File: src/rtl/lcd_bus_reader.sv
// HD44780-style LCD read engine: status/data single reads and a busy-flag poll loop.
// Generates E/RS/RW timing from one down-counter. It never drives the data bus.
module lcd_bus_reader #(
  parameter int SETUP_CYCLES   = 3,
  parameter int EN_HIGH_CYCLES = 25,
  parameter int HOLD_CYCLES    = 2,
  parameter int GAP_CYCLES     = 25,
  parameter int MAX_POLLS      = 255
) (
  input  logic       clock,
  input  logic       reset,
  input  logic       req,
  input  logic [1:0] cmd,
  output logic       busy,
  output logic       rd_valid,
  output logic [7:0] rd_data,
  output logic       rd_timeout,
  input  logic [7:0] lcd_data_in,
  output logic       lcd_rs,
  output logic       lcd_rw,
  output logic       lcd_en
);

  typedef enum logic [2:0] {IDLE, SETUP, EN_HIGH, HOLD, GAP, DONE} state_t;

  localparam int MAX_A   = (SETUP_CYCLES > EN_HIGH_CYCLES) ? SETUP_CYCLES : EN_HIGH_CYCLES;
  localparam int MAX_B   = (HOLD_CYCLES > GAP_CYCLES) ? HOLD_CYCLES : GAP_CYCLES;
  localparam int CNT_MAX = (MAX_A > MAX_B) ? MAX_A : MAX_B;
  localparam int CW      = (CNT_MAX > 1) ? $clog2(CNT_MAX + 1) : 1;

  localparam logic [CW-1:0] LD_SETUP = CW'(SETUP_CYCLES - 1);
  localparam logic [CW-1:0] LD_EN    = CW'(EN_HIGH_CYCLES - 1);
  localparam logic [CW-1:0] LD_HOLD  = CW'(HOLD_CYCLES - 1);
  localparam logic [CW-1:0] LD_GAP   = CW'(GAP_CYCLES - 1);
  localparam logic [7:0]    POLL_LIM = 8'(MAX_POLLS);
  localparam logic [1:0]    CMD_STATUS = 2'b00;
  localparam logic [1:0]    CMD_DATA   = 2'b01;
  localparam logic [1:0]    CMD_WAIT   = 2'b10;

  state_t        state_q, state_d;
  logic [CW-1:0] cnt_q, cnt_d;
  logic [1:0]    cmd_q, cmd_d;
  logic [7:0]    poll_q, poll_d;
  logic [7:0]    sample_q, sample_d;
  logic [7:0]    rd_data_q, rd_data_d;
  logic          timeout_q, timeout_d;
  logic          en_q, rw_q, rs_q, busy_q, valid_q;
  logic          en_d, rw_d, rs_d, busy_d, valid_d;
  logic [7:0]    poll_inc;

  assign poll_inc = poll_q + 8'd1;

  always_comb begin
    state_d   = state_q;
    cnt_d     = (cnt_q != '0) ? cnt_q - CW'(1) : cnt_q;
    cmd_d     = cmd_q;
    poll_d    = poll_q;
    sample_d  = sample_q;
    rd_data_d = rd_data_q;
    timeout_d = timeout_q;

    case (state_q)
      IDLE, DONE: begin
        state_d = IDLE;
        if (req) begin
          state_d = SETUP;
          cnt_d   = LD_SETUP;
          // cmd 11 is folded into a status read here so RS decoding stays simple
          cmd_d   = (cmd == 2'b11) ? CMD_STATUS : cmd;
          poll_d  = 8'd0;
        end
      end
      SETUP: if (cnt_q == '0) begin
        state_d = EN_HIGH;
        cnt_d   = LD_EN;
      end
      EN_HIGH: if (cnt_q == '0) begin
        sample_d = lcd_data_in;
        state_d  = HOLD;
        cnt_d    = LD_HOLD;
      end
      HOLD: if (cnt_q == '0) begin
        if (cmd_q != CMD_WAIT || !sample_q[7]) begin
          state_d   = DONE;
          rd_data_d = sample_q;
          timeout_d = 1'b0;
        end else begin
          poll_d = poll_inc;
          if (poll_inc == POLL_LIM) begin
            state_d   = DONE;
            rd_data_d = sample_q;
            timeout_d = 1'b1;
          end else begin
            state_d = GAP;
            cnt_d   = LD_GAP;
          end
        end
      end
      GAP: if (cnt_q == '0) begin
        state_d = SETUP;
        cnt_d   = LD_SETUP;
      end
      default: state_d = IDLE;
    endcase

    // Pad-facing strobes are registered from the next state to keep E glitch-free.
    en_d    = (state_d == EN_HIGH);
    rw_d    = (state_d != IDLE);
    busy_d  = (state_d != IDLE);
    valid_d = (state_d == DONE);
    rs_d    = (state_d != IDLE) && (state_d != GAP) && (cmd_d == CMD_DATA);
  end

  always_ff @(posedge clock) begin
    if (reset) begin
      state_q   <= IDLE;
      cnt_q     <= '0;
      cmd_q     <= 2'b00;
      poll_q    <= 8'd0;
      sample_q  <= 8'd0;
      rd_data_q <= 8'd0;
      timeout_q <= 1'b0;
      en_q      <= 1'b0;
      rw_q      <= 1'b0;
      rs_q      <= 1'b0;
      busy_q    <= 1'b0;
      valid_q   <= 1'b0;
    end else begin
      state_q   <= state_d;
      cnt_q     <= cnt_d;
      cmd_q     <= cmd_d;
      poll_q    <= poll_d;
      sample_q  <= sample_d;
      rd_data_q <= rd_data_d;
      timeout_q <= timeout_d;
      en_q      <= en_d;
      rw_q      <= rw_d;
      rs_q      <= rs_d;
      busy_q    <= busy_d;
      valid_q   <= valid_d;
    end
  end

  assign busy       = busy_q;
  assign rd_valid   = valid_q;
  assign rd_data    = rd_data_q;
  assign rd_timeout = timeout_q;
  assign lcd_en     = en_q;
  assign lcd_rw     = rw_q;
  assign lcd_rs     = rs_q;

endmodule

File: config.mk
export PLATFORM = ihp-sg13g2
export DESIGN_NAME = lcd_bus_reader
export DESIGN_NICKNAME = d
export VERILOG_FILES = /design/src/rtl/lcd_bus_reader.sv
export SDC_FILE = /design/constraint.sdc
export NUM_CORES = 1
export LEC_CHECK = 0
export ABC_AREA = 1
export BUFFER_PORTS_ARGS = -buffer_cell sg13g2_buf_2
export CAP_MARGIN = 5
export CORE_MARGIN = 24
export CORE_UTILIZATION = 45
export DETAILED_ROUTE_END_ITERATION = 8
export PLACE_DENSITY = 0.69
export SLEW_MARGIN = 20
export SYNTH_ARGS = -nofsm -noshare
export SYNTH_HDL_FRONTEND = slang
export SYNTH_SLANG_ARGS = --single-unit
File: constraint.sdc
create_clock -name clock -period 1.33 [get_ports clock]
set_clock_uncertainty 0.15 [all_clocks]
set_input_delay 0.0665 -clock clock [delete_from_list [all_inputs] [get_ports clock]]
set_output_delay 0.0665 -clock clock [all_outputs]
set_load 0.02 [all_outputs]
# Word-level counts from Yosys, hierarchy flattened
# Cells that the tools add are included.
# word_totals
reg_bits	39
latchBits	0
mem_bits_rw	0
rom_bits	0
output_inout_bits	14
mem_count	0
# classes
n_addsub	2
n_mul	0
div	0
magnitude_cmp	0
n_eq_ne	15
shifts	0
n_mux	28
bitwise_logic	0
n_reduce_logical	14
# ops
op	count
2-to-1 mux 5 bit	8
2-to-1 mux 8 bit	5
case mux 5 bit (5 select lines)	1
case mux 8 bit (2 select lines)	1
case mux 3 bit (5 select lines)	1
2-to-1 mux 3 bit	4
== test 3 x 2 -> 1 bit, second input constant	3
== test 3 bit, second input constant	3
adder 8 x 1 -> 8 bit, second input constant	1
== test 8 bit, second input constant	1
inequality test 2 bit, second input constant	4
2-to-1 mux 2 bit	3
zero test 5 bit	1
2-to-1 mux 1 bit	5
nonzero test 5 bit	1
subtractor 5 x 1 -> 5 bit, second input constant	1
AND reduction 4 bit	1
nonzero test 2 bit	2
== test 3 x 1 -> 1 bit, second input constant	1
zero test 3 bit	1
inequality test 3 bit, second input constant	1
AND reduction 3 bit	1
nonzero test 3 bit	1
== test 2 x 1 -> 1 bit, second input constant	1
6 further kinds	7

# Longest topological paths before layout
# Gate-level depths: netlist of run 1.
# depth
depth_word	9
mapped_depth	13
mapped_depth_nobuf	11

# Worst setup path after synthesis of run 1
# No wires, ideal clock.
# synth_timing
kind	reg2reg
startpoint	register cnt_q[1]
endpoint	register poll_q[7]
setup_ns	0.124
t_arrival_ns	0.996
slack_ns	0.060
stages_incl_launch_ff	13
path_buffers	1
synth_period_minus_slack_ns	1.270
path_cell_list	dfrbpq_1 nor2_2 nand2_2 nor2_2 nand2_2 buf_8 nor2_2 nand2_2 nand2_2 inv_4 a21o_1 a22oi_1 nor2_1
# synth_via
elab_chain_cells	3
# synth_rtl
element	line_no	source
start: declaration	41	logic [CW-1:0] cnt_q, cnt_d;
start signal: assignment	130	cnt_q <= cnt_d;
zero test 5 bit	82	HOLD: if (cnt_q == '0) begin
inequality test 2 bit (no source line)	-	
AND reduction 4 bit (no source line)	-	
end signal: assignment	132	poll_q <= poll_d;
end: declaration	43	logic [7:0] poll_q, poll_d;
# Every way passes these cells.
# A chain may end at the register's enable or synchronous reset.

# Final worst setup path of run 1
# layout_timing
startpoint	register cnt_q[0]
endpoint	register rd_data_q[3] (netlist: rd_data[3])
# layout_via
elab_chain_cells	2
# layout_rtl
element	line_no	source
zero test 5 bit	82	
AND reduction 3 bit (no source line)	-	
end signal: assignment	134	rd_data_q <= rd_data_d;
end: declaration	45	logic [7:0] rd_data_q, rd_data_d;
# Every way passes these cells.

==> results of run 1 <==
critical path: cells and delay by family, from the launching register on:
| family | cells | cell delay [ns] |
|---|---|---|
| simple gates | 7 | 0.55 |
| buf+inv | 3 | 0.32 |
| compound gates | 1 | 0.11 |
| flops | 1 | 0.19 |
layout make-up:
class                   instances  area, um2  area share
repair buffers                104       1090       0.210
flip-flops and latches         39       1920       0.371
clock inverters                 1       5.44     0.00106
clock buffers                   9        131      0.0253
tie cells                      39        283      0.0549
inverters                      34        201      0.0390
multi-input cells             152       1540       0.298
worst max path at each step:
| stage | to | slack, ns | cells past startpoint |
|---|---|---|---|
| after floorplan | poll_q[7]$_SDFFE_PP0P_ | 0.06 | 12 |
| after global placement | rd_data[4]$_SDFFE_PP0P_ | 0.01 | 12 |
| after detailed placement | rd_data[2]$_SDFFE_PP0P_ | -0.04 | 11 |
| after CTS | rd_data[2]$_SDFFE_PP0P_ | -0.04 | 12 |
| after global routing | rd_data[4]$_SDFFE_PP0P_ | -0.23 | 11 |
| final | rd_data[3]$_SDFFE_PP0P_ | -0.12 | 11 |
logic make-up after synthesis:
family                 Yosys count  share of synthesized area
flip-flops                      39                      0.531
AND/OR/NAND/NOR                100                      0.248
buffers and inverters           42                     0.0801
AO/OA/AOI/OAI                   48                      0.123
other                            1                    0.00202
XOR/XNOR                         4                     0.0161
power groups by stage:
stage	combinational [mW]	clock, mW	sequential (mW)
2_1_floorplan	0.788	0	1.99
3_3_place_gp	1.08	0	1.96
3_5_place_dp	1.10	0	1.96
4_1_cts	1.41	0.528	1.94
5_1_grt	1.84	0.580	1.96
6_report	1.68	0.517	1.95
placed cells by master (no fill, tap or decap), types with 9 or more instances in the layout:
master         instances
dlygate4sd3_1         12
buf_2                 37
dfrbpq_1              36
nand3_1               13
nand2_1               17
buf_8                  9
a21oi_1               14
buf_4                 10
nand2_2               16
tiehi                 39
nor2_2                11
o21ai_1               20
nand2b_1              10
buf_1                 45
inv_1                 30
a21oi_2               11
timing repair:
| action | CTS | global route |
|---|---|---|
| gates cloned | 0 | 0 |
| pin swaps | 8 | 21 |
| gates resized for setup | 9 | 46 |
| setup buffers | 21 | 19 |
| setup endpoints to repair | 10 | 34 |
| hold buffers | 12 | 0 |
| endpoints found under the hold margin | 17 | 0 |
per-layer routing:
| metal | global-route usage | wire [um] |
|---|---|---|
| Metal3 | 0.0738 | 2730 |
| Metal2 | 0.143 | 4350 |
| Metal5 | 0 | 10 |
| Metal4 | 0 | 196 |
flip-flops by register name, summed over array words and instances (netlist names):
register,count
rd_timeout,1
state_q,3
lcd_en,1
rd_valid,1
cnt_q,5
busy,1
lcd_rs,1
cmd_q,2
poll_q,8
rd_data,8
sample_q,8
==> impl_metrics.env, run 1 <==
export IMPL_cts_clk_slew_worst_paths_ns=0.04
export IMPL_synth_area_um2=3600
export IMPL_ys_top_cells_by_count="dfrbpq_1, inv_1, a21oi_1, nand2_1, o21ai_1"
export IMPL_vias=1873
export IMPL_whs_path_depth=2
export IMPL_power_mw=4.14
export IMPL_grt_pass1_wl_um=11300
export IMPL_grt_max_degree=9
export IMPL_critPathMaxStageDelay_ns=0.19
export IMPL_drv_slew=0
export IMPL_cts_path_max_buffers=2
export IMPL_synthToLayoutAreaGrowth_pct=43.3
export IMPL_intPower_mw=2.94
export IMPL_switchingPower_mw=1.21
export IMPL_vdd_drop_max_uv=6810
export IMPL_hp_start="sample_q[4]$_SDFFE_PP0P_"
export IMPL_io_buffers=26
export IMPL_final_core_util=0.665
export IMPL_crit_path_start="cnt_q[0]$_SDFF_PP0_"
export IMPL_worstSetupEndpointType="flop"
export IMPL_ys_types=28
export IMPL_rows=23
export IMPL_synth_top_area_frac=0.531
export IMPL_h_tree_depth=3
export IMPL_diodes=0
export IMPL_synthCells=234
export IMPL_ant_nets=0
export IMPL_nNetsFinal=392
export IMPL_synthTopCellsByArea="dfrbpq_1, a21oi_1, o21ai_1"
export IMPL_cts_inserted_buffers=9
export IMPL_drv_fanout=0
export IMPL_taps=0
export IMPL_layout_cells_non_filler=378
export IMPL_power_leakage_nw=194
export IMPL_avgRoutedWirePerCell_um=19.3
export IMPL_period_needed_ns=1.45
export IMPL_fin_setup_tns_ns=-1.29
export IMPL_status="complete, but fails checks"
export IMPL_fp_dieW_um=137
export IMPL_fin_ws_ns=-0.123
export IMPL_die_h_um=137
export IMPL_die_area_um2=18900
export IMPL_stdcell_area_um2=5160
export IMPL_pwr_share_seq=0.469
export IMPL_crit_top_cell="nand2_2"
export IMPL_synth_main_ff_cell="dfrbpq_1"
export IMPL_ys_ff_latch=39
export IMPL_yosys_area_top_type="dfrbpq_1"
export IMPL_final_layout_size_suffix_gt1_frac=0.299
export IMPL_insertion_delay_ns=0.22
export IMPL_startpoint_type="flop"
export IMPL_cts_tree="done"
export IMPL_gp_congestion=0.493
export IMPL_worstPathArrival_ns=1.41
export IMPL_crit_type="flop to flop"
export IMPL_grt_usage=0.0521
export IMPL_rr_worst_depth=11
export IMPL_fin_hold_ws_ns=0.144
export IMPL_worstPathMaxFanout=5
export IMPL_p_comb_frac=0.406
export IMPL_synth_most_common_cell="dfrbpq_1"
export IMPL_wl_um=7290
export IMPL_cap_violations=0
export IMPL_io_pins=27
export IMPL_dp_cells=323
export IMPL_dr_pass1_iters=4
export IMPL_clockRootBuffer="buf_4"
export IMPL_drtIter0Drc=147
export IMPL_grt_remaining_overflow=0
export IMPL_period_share=1.09
export IMPL_drc=0
export IMPL_r2r_slack_ns=-0.12
export IMPL_slowest_stage="dfrbpq_2"
export IMPL_dp_hpwl_um=4860
export IMPL_min_path_type="flop to flop"
export IMPL_violations="negative setup slack"
export IMPL_swShare=0.291
export IMPL_worst_pin_slew_ns=0.180
export IMPL_yosys_warnings=1
export IMPL_place_area_um2=4290
export IMPL_required_ns=1.28
export IMPL_p_clk_frac=0.125
export IMPL_viasPerCell=4.96
export IMPL_nFillCells=394
export IMPL_r2r_end="rd_data[3]$_SDFFE_PP0P_"
export IMPL_power_per_cell_area_nw_per_um2=803
export IMPL_grt_pass1_vias=1881
export IMPL_cts_sinks=39
export IMPL_initial_core_util=0.464
export IMPL_relSlewSlack=0.928
export IMPL_synth_seq_area_share=0.531
export IMPL_hold_viol=0
export IMPL_core_um2=7760
export IMPL_dp_slack_ns=-0.0384
export IMPL_antenna_found_initial=0
export IMPL_rr_startpoint="cnt_q[0]$_SDFF_PP0_"
export IMPL_worstHoldEndpoint="sample_q[4]$_SDFFE_PP0P_"
export IMPL_setup_viol=17
export IMPL_syn_area_per_cell_um2=15.4
export IMPL_crit_chain="nor2_2 > nand2_2 > nor2_2 > nand2_2 > buf_1 > o21ai_1 > buf_2 > nand2_2 > buf_8 > nand2b_1 > nor2b_2"
export IMPL_clock_fmax_mhz=688
export IMPL_rsz0062_at_grt="yes"
No activity file was read; power rests on OpenSTA's default activity.
==> run 2, diff against run 1 <==
Settings changed: CTS_BUF_LIST set to sg13g2_buf_16, SLEW_MARGIN 20 to not set.
Clock period 1.33 ns to 1.3 ns, I/O delays scaled along.
==> impl_metrics.env, run 2 (synthesis results as in run 1) <==
export IMPL_status="complete, but fails checks"
export IMPL_violations="negative setup slack"
export IMPL_final_cell_mix="buf_1, buf_2, tiehi"
export IMPL_insertion_delay_ns=0.16
export IMPL_wl_metal2_um=4230
export IMPL_rows=23
export IMPL_power_leakage_nw=189
export IMPL_p_comb_frac=0.316
export IMPL_final_layout_size_suffix_gt1_frac=0.290
export IMPL_pwr_share_seq=0.403
export IMPL_dr_pass1_iters=4
export IMPL_grt_max_degree=9
export IMPL_cts_path_max_buffers=2
export IMPL_relSlewSlack=0.918
export IMPL_layout_cells_non_filler=376
export IMPL_taps=0
export IMPL_clockRootBuffer="buf_16"
export IMPL_setup_viol=18
export IMPL_intPower_mw=3.69
export IMPL_io_buffers=26
export IMPL_crit_type="flop to flop"
export IMPL_route_metal3_wl_um=2710
export IMPL_period_needed_ns=1.38
export IMPL_die_area_um2=18900
export IMPL_p_clk_frac=0.281
export IMPL_diodes=0
export IMPL_die_h_um=137
export IMPL_wl_um=7080
export IMPL_fin_ws_ns=-0.0753
export IMPL_cap_violations=0
export IMPL_crit_chain="nor2_2 > buf_1 > buf_1 > buf_1 > buf_1 > buf_1 > buf_1 > buf_1 > buf_1 > buf_1 > xnor2_1 > nor4_1"
export IMPL_worstSetupEndpointType="flop"
export IMPL_dr_wl_metal4_um=144
export IMPL_rsz0062_at_grt="yes"
export IMPL_power_per_cell_area_nw_per_um2=935
export IMPL_grt_remaining_overflow=0
export IMPL_core_um2=7760
export IMPL_critPathBufInv=9
export IMPL_vias=1850
export IMPL_hp_start="cmd[0]"
export IMPL_worstPathArrival_ns=1.24
export IMPL_synthToLayoutAreaGrowth_pct=47.7
export IMPL_rr_startpoint="cnt_q[0]$_SDFF_PP0_"
export IMPL_initial_core_util=0.464
export IMPL_period_share=1.06
export IMPL_startpoint_type="flop"
export IMPL_vdd_drop_max_uv=6970
export IMPL_clock_fmax_mhz=727
export IMPL_critical_path_top_delay_family="buffers and inverters"
export IMPL_ant_nets=0
export IMPL_cts_tree="done"
export IMPL_viasPerCell=4.92
export IMPL_switchingPower_mw=1.29
export IMPL_h_tree_depth=3
export IMPL_nNetsFinal=390
export IMPL_grt_pass1_vias=1826
export IMPL_cts_inserted_buffers=9
export IMPL_crit_top_cell="buf_1"
export IMPL_grt_usage=0.0493
export IMPL_layout_commonest_cell="buf_1"
export IMPL_worst_pin_slew_ns=0.205
export IMPL_required_ns=1.17
export IMPL_avgRoutedWirePerCell_um=18.8
export IMPL_dp_hpwl_um=4850
export IMPL_cts_clk_slew_worst_paths_ns=0.02
export IMPL_critPathMaxStageDelay_ns=0.18
export IMPL_cts_sinks=39
export IMPL_drc=0
export IMPL_antenna_found_initial=0
export IMPL_hold_viol=0
export IMPL_swShare=0.258
export IMPL_slowest_stage="dfrbpq_2"
export IMPL_drv_fanout=0
export IMPL_fin_setup_tns_ns=-0.635
export IMPL_fp_dieW_um=137
export IMPL_drv_slew=0
export IMPL_crit_path_start="cnt_q[0]$_SDFF_PP0_"
export IMPL_dp_cells=335
export IMPL_min_path_type="primary input to flop"
export IMPL_io_pins=27
export IMPL_drtIter0Drc=123
export IMPL_gp_congestion=0.489
export IMPL_worstPathMaxFanout=2
export IMPL_grt_pass1_wl_um=10500
==> run 2: cell count changes in the layout (fill, tap and decap cells not counted), sizes merged <==
cell,change
dlygate4sd3,-2
==> run 2: per-layer routing <==
layer / track usage / vias up / share of wire
Metal1: - / 1027 / -
Metal5: 0 / - / 0
Metal2: 0.135 / 789 / 0.60
Metal3: 0.0703 / 34 / 0.38
Metal4: 0 / 0 / 0.020
==> run 2: worst reg2reg max path: stages, from the launching register on <==
cell and delay [ns]:
dfrbpq_2 0.18, nor2_2 0.07, buf_1 0.08, buf_1 0.06, buf_1 0.07, buf_1 0.08
buf_1 0.07, buf_1 0.07, buf_1 0.08, buf_1 0.07, buf_1 0.07, xnor2_1 0.06
nor4_1 0.12
==> run 2: worst paths after layout <==
path / endpoint / slack [ns] / depth (start not counted)
worst max-delay path: cnt_q[2]$_SDFF_PP0_ / -0.08 / 12
worst min-delay path: lcd_rs$_SDFF_PP0_ / 0.05 / 5
worst max register to register: cnt_q[2]$_SDFF_PP0_ / -0.08 / 12
worst min register to register: sample_q[4]$_SDFFE_PP0P_ / 0.14 / 2
==> run 2: timing repair <==
item | CTS | global route
hold buffers | 10 | 0
hold endpoints to repair | 14 | 0
resized for setup | 10 | 41
pin swaps | 8 | 16
setup buffers | 11 | 14
setup endpoints to repair | 18 | 34
==> run 2: cell type report <==
cell class,count,area (um2)
fill,387,2440
tie,39,283
timing repair buffer,102,1000
multi-input combinational,152,1490
sequential,39,1920
clock inverter,1,5.44
clock buffer,9,408
inverter,34,203
==> run 2: through the flow <==
step	worst slack [ns]	util	hold WS, ns	power (mW)	instance area [um2]
global placement	-0.0165	0.564	0.103	3.14	4380
global route	-0.185	0.685	0.0494	5.20	5320
floorplan	0.0299	-	-0.0243	2.84	3880
CTS	-0.0668	0.655	0.0193	4.75	5080
detailed placement	-0.0579	0.564	0.103	3.16	4380
finish	-0.0753	0.685	0.0527	4.97	5320
==> run 2: power by group through the flow <==
stage	clock [mW]	combinational (mW)	sequential (mW)
2_1_floorplan	0	0.806	2.03
3_3_place_gp	0	1.13	2.00
3_5_place_dp	0	1.16	2.01
4_1_cts	1.41	1.34	2.00
5_1_grt	1.46	1.72	2.02
6_report	1.40	1.57	2.00
==> run 3, diff against run 2 <==
Settings changed: ABC_AREA 1 to not set.
==> impl_metrics.env, run 3 <==
export IMPL_cts_tree="done"
export IMPL_synth_seq_area_share=0.529
export IMPL_worst_pin_slew_ns=0.176
export IMPL_clock_fmax_mhz=764
export IMPL_period_needed_ns=1.31
export IMPL_grt_remaining_overflow=0
export IMPL_worstPathArrival_ns=1.19
export IMPL_vias=1738
export IMPL_status="complete, but fails checks"
export IMPL_synth_most_common_cell="dfrbpq_1"
export IMPL_power_leakage_nw=201
export IMPL_die_area_um2=18900
export IMPL_synthTopCellsByArea="dfrbpq_1, a21oi_1, nand2_1"
export IMPL_grt_usage=0.0503
export IMPL_syn_area_per_cell_um2=17.3
export IMPL_io_pins=27
export IMPL_crit_chain="or4_1 > nor3_2 > o21ai_1 > buf_4 > mux2_1 > nor2b_2"
export IMPL_rr_startpoint="cnt_q[1]$_SDFF_PP0_"
export IMPL_drv_slew=0
export IMPL_ys_types=33
export IMPL_layout_commonest_cell="tiehi"
export IMPL_grt_pass1_vias=1776
export IMPL_vdd_drop_max_uv=7680
export IMPL_critPathMaxStageDelay_ns=0.24
export IMPL_gp_congestion=0.483
export IMPL_synth_area_um2=3610
export IMPL_rsz0062_at_grt="yes"
export IMPL_rr_worst_depth=6
export IMPL_antenna_found_initial=0
export IMPL_crit_path_start="cnt_q[1]$_SDFF_PP0_"
export IMPL_yosys_warnings=1
export IMPL_io_buffers=26
export IMPL_power_per_cell_area_nw_per_um2=853
export IMPL_cp_depth=6
export IMPL_synthCells=209
export IMPL_die_h_um=138
export IMPL_taps=0
export IMPL_crit_path_end="rd_data[3]$_SDFFE_PP0P_"
export IMPL_dr_pass1_iters=4
export IMPL_fp_dieW_um=138
export IMPL_drtIter0Drc=124
export IMPL_cts_sinks=39
export IMPL_cts_path_max_buffers=2
export IMPL_synthToLayoutAreaGrowth_pct=40.6
export IMPL_cts_inserted_buffers=9
export IMPL_avgRoutedWirePerCell_um=20.8
export IMPL_violations="negative setup slack"
export IMPL_initial_core_util=0.465
export IMPL_final_layout_size_suffix_gt1_frac=0.207
export IMPL_worstPathMaxFanout=8
export IMPL_synth_top_area_frac=0.529
export IMPL_nNetsFinal=347
export IMPL_critical_path_top_delay_family="simple AND/OR/NAND/NOR gates"
export IMPL_grt_pass1_wl_um=10800
export IMPL_drc=0
export IMPL_grt_max_degree=9
export IMPL_r2r_end="rd_data[3]$_SDFFE_PP0P_"
export IMPL_clockRootBuffer="buf_16"
export IMPL_cap_violations=0
export IMPL_period_share=1.01
export IMPL_final_cell_mix="tiehi, dfrbpq_1, buf_1"
export IMPL_min_path_type="primary input to flop"
export IMPL_cts_clk_slew_worst_paths_ns=0.02
export IMPL_drv_fanout=0
export IMPL_crit_type="flop to flop"
export IMPL_rows=23
export IMPL_yosys_area_top_type="dfrbpq_1"
export IMPL_required_ns=1.18
export IMPL_h_tree_depth=3
export IMPL_fin_ws_ns=-0.00976
export IMPL_viasPerCell=5.22
export IMPL_setup_viol=1
export IMPL_dp_slack_ns=-0.00538
export IMPL_worstSetupEndpointType="flop"
export IMPL_startpoint_type="flop"
export IMPL_slowest_stage="or4_1"
export IMPL_final_core_util=0.654
export IMPL_ys_top_cells_by_count="dfrbpq_1, a21oi_1, nand2_1, nor2_1, nor2b_1"
export IMPL_synth_main_ff_cell="dfrbpq_1"
export IMPL_insertion_delay_ns=0.16
export IMPL_ant_nets=0
export IMPL_critPathBufInv=1
export IMPL_dp_hpwl_um=5000
export IMPL_core_um2=7760
export IMPL_r2r_slack_ns=-0.01
export IMPL_diodes=0
export IMPL_wl_um=6930
export IMPL_relSlewSlack=0.930
export IMPL_ys_ff_latch=39
export IMPL_hold_viol=0
[run 3: final cells by class]
type	instances	area, um2
fillers	398	2690
flip-flops and latches	39	1910
multi-input cells	153	1580
repair buffers	87	856
clock buffers	9	408
tie cells	39	283
inverters	5	27.2
clock inverters	1	5.44
[run 3: power by group]
part / internal [mW] / total, mW / switching (mW)
clock network: 1.01 / 1.39 / 0.382
registers: 1.84 / 1.89 / 0.0534
logic: 0.479 / 1.05 / 0.573
total: 3.32 / 4.33 / 1.01
[run 3: worst min-delay path by stage]
stage,cells after the start,from,end,slack (ns)
CTS,3,req,busy$_SDFF_PP0_,0.009
global route,3,req,busy$_SDFF_PP0_,0.04
finish,3,req,busy$_SDFF_PP0_,0.03
floorplan,2,lcd_data_in[0],sample_q[0]$_SDFFE_PP0P_,0.02
detailed placement,2,reset,cnt_q[4]$_SDFF_PP0_,0.08
global placement,2,reset,cnt_q[3]$_SDFF_PP0_,0.08
[run 3: repair_timing]
item                                    in CTS  in global routing
pin swaps                                    3                 19
hold buffers                                12                  0
endpoints found under the setup margin       7                 28
resized for setup                            1                 16
hold endpoints to repair                    14                  0
setup buffers                                4                  6
[run 3: metrics by stage]
step,setup TNS (ns),power (mW),area [um2],cells,hold slack (ns)
final,-0.00976,4.33,5070,333,0.0261
after global routing,-1.34,4.50,5070,333,0.0416
after CTS,0,4.23,4970,328,0.00925
after detailed placement,-0.00538,2.79,4330,302,0.0779
after global placement,0,2.78,4330,302,0.0813
after floorplan,0,2.49,3880,247,0.0208
[run 3: tightest hold or removal path, cell delays in order]
cell and delay (ns):
buf_2 0.07, o21ai_1 0.09, a221oi_1 0.07
[run 3: per-layer routing]
layer | GRT usage | wire length [um] | up-vias
Metal5 | 0 | 0 | -
Metal4 | 0 | 176 | 0
Metal3 | 0.0714 | 2740 | 37
Metal2 | 0.138 | 4010 | 735
Metal1 | - | - | 966
[run 3: cell families after synthesis]
group                     Yosys count  synth area share
xor gates and xnor gates            2           0.00804
AOI/OAI and AO/OA                  43             0.112
DFF                                39             0.529
other                               1           0.00201
and+or+nand+nor                   100             0.266
buffers and inverters              16            0.0422
muxes                               8            0.0402
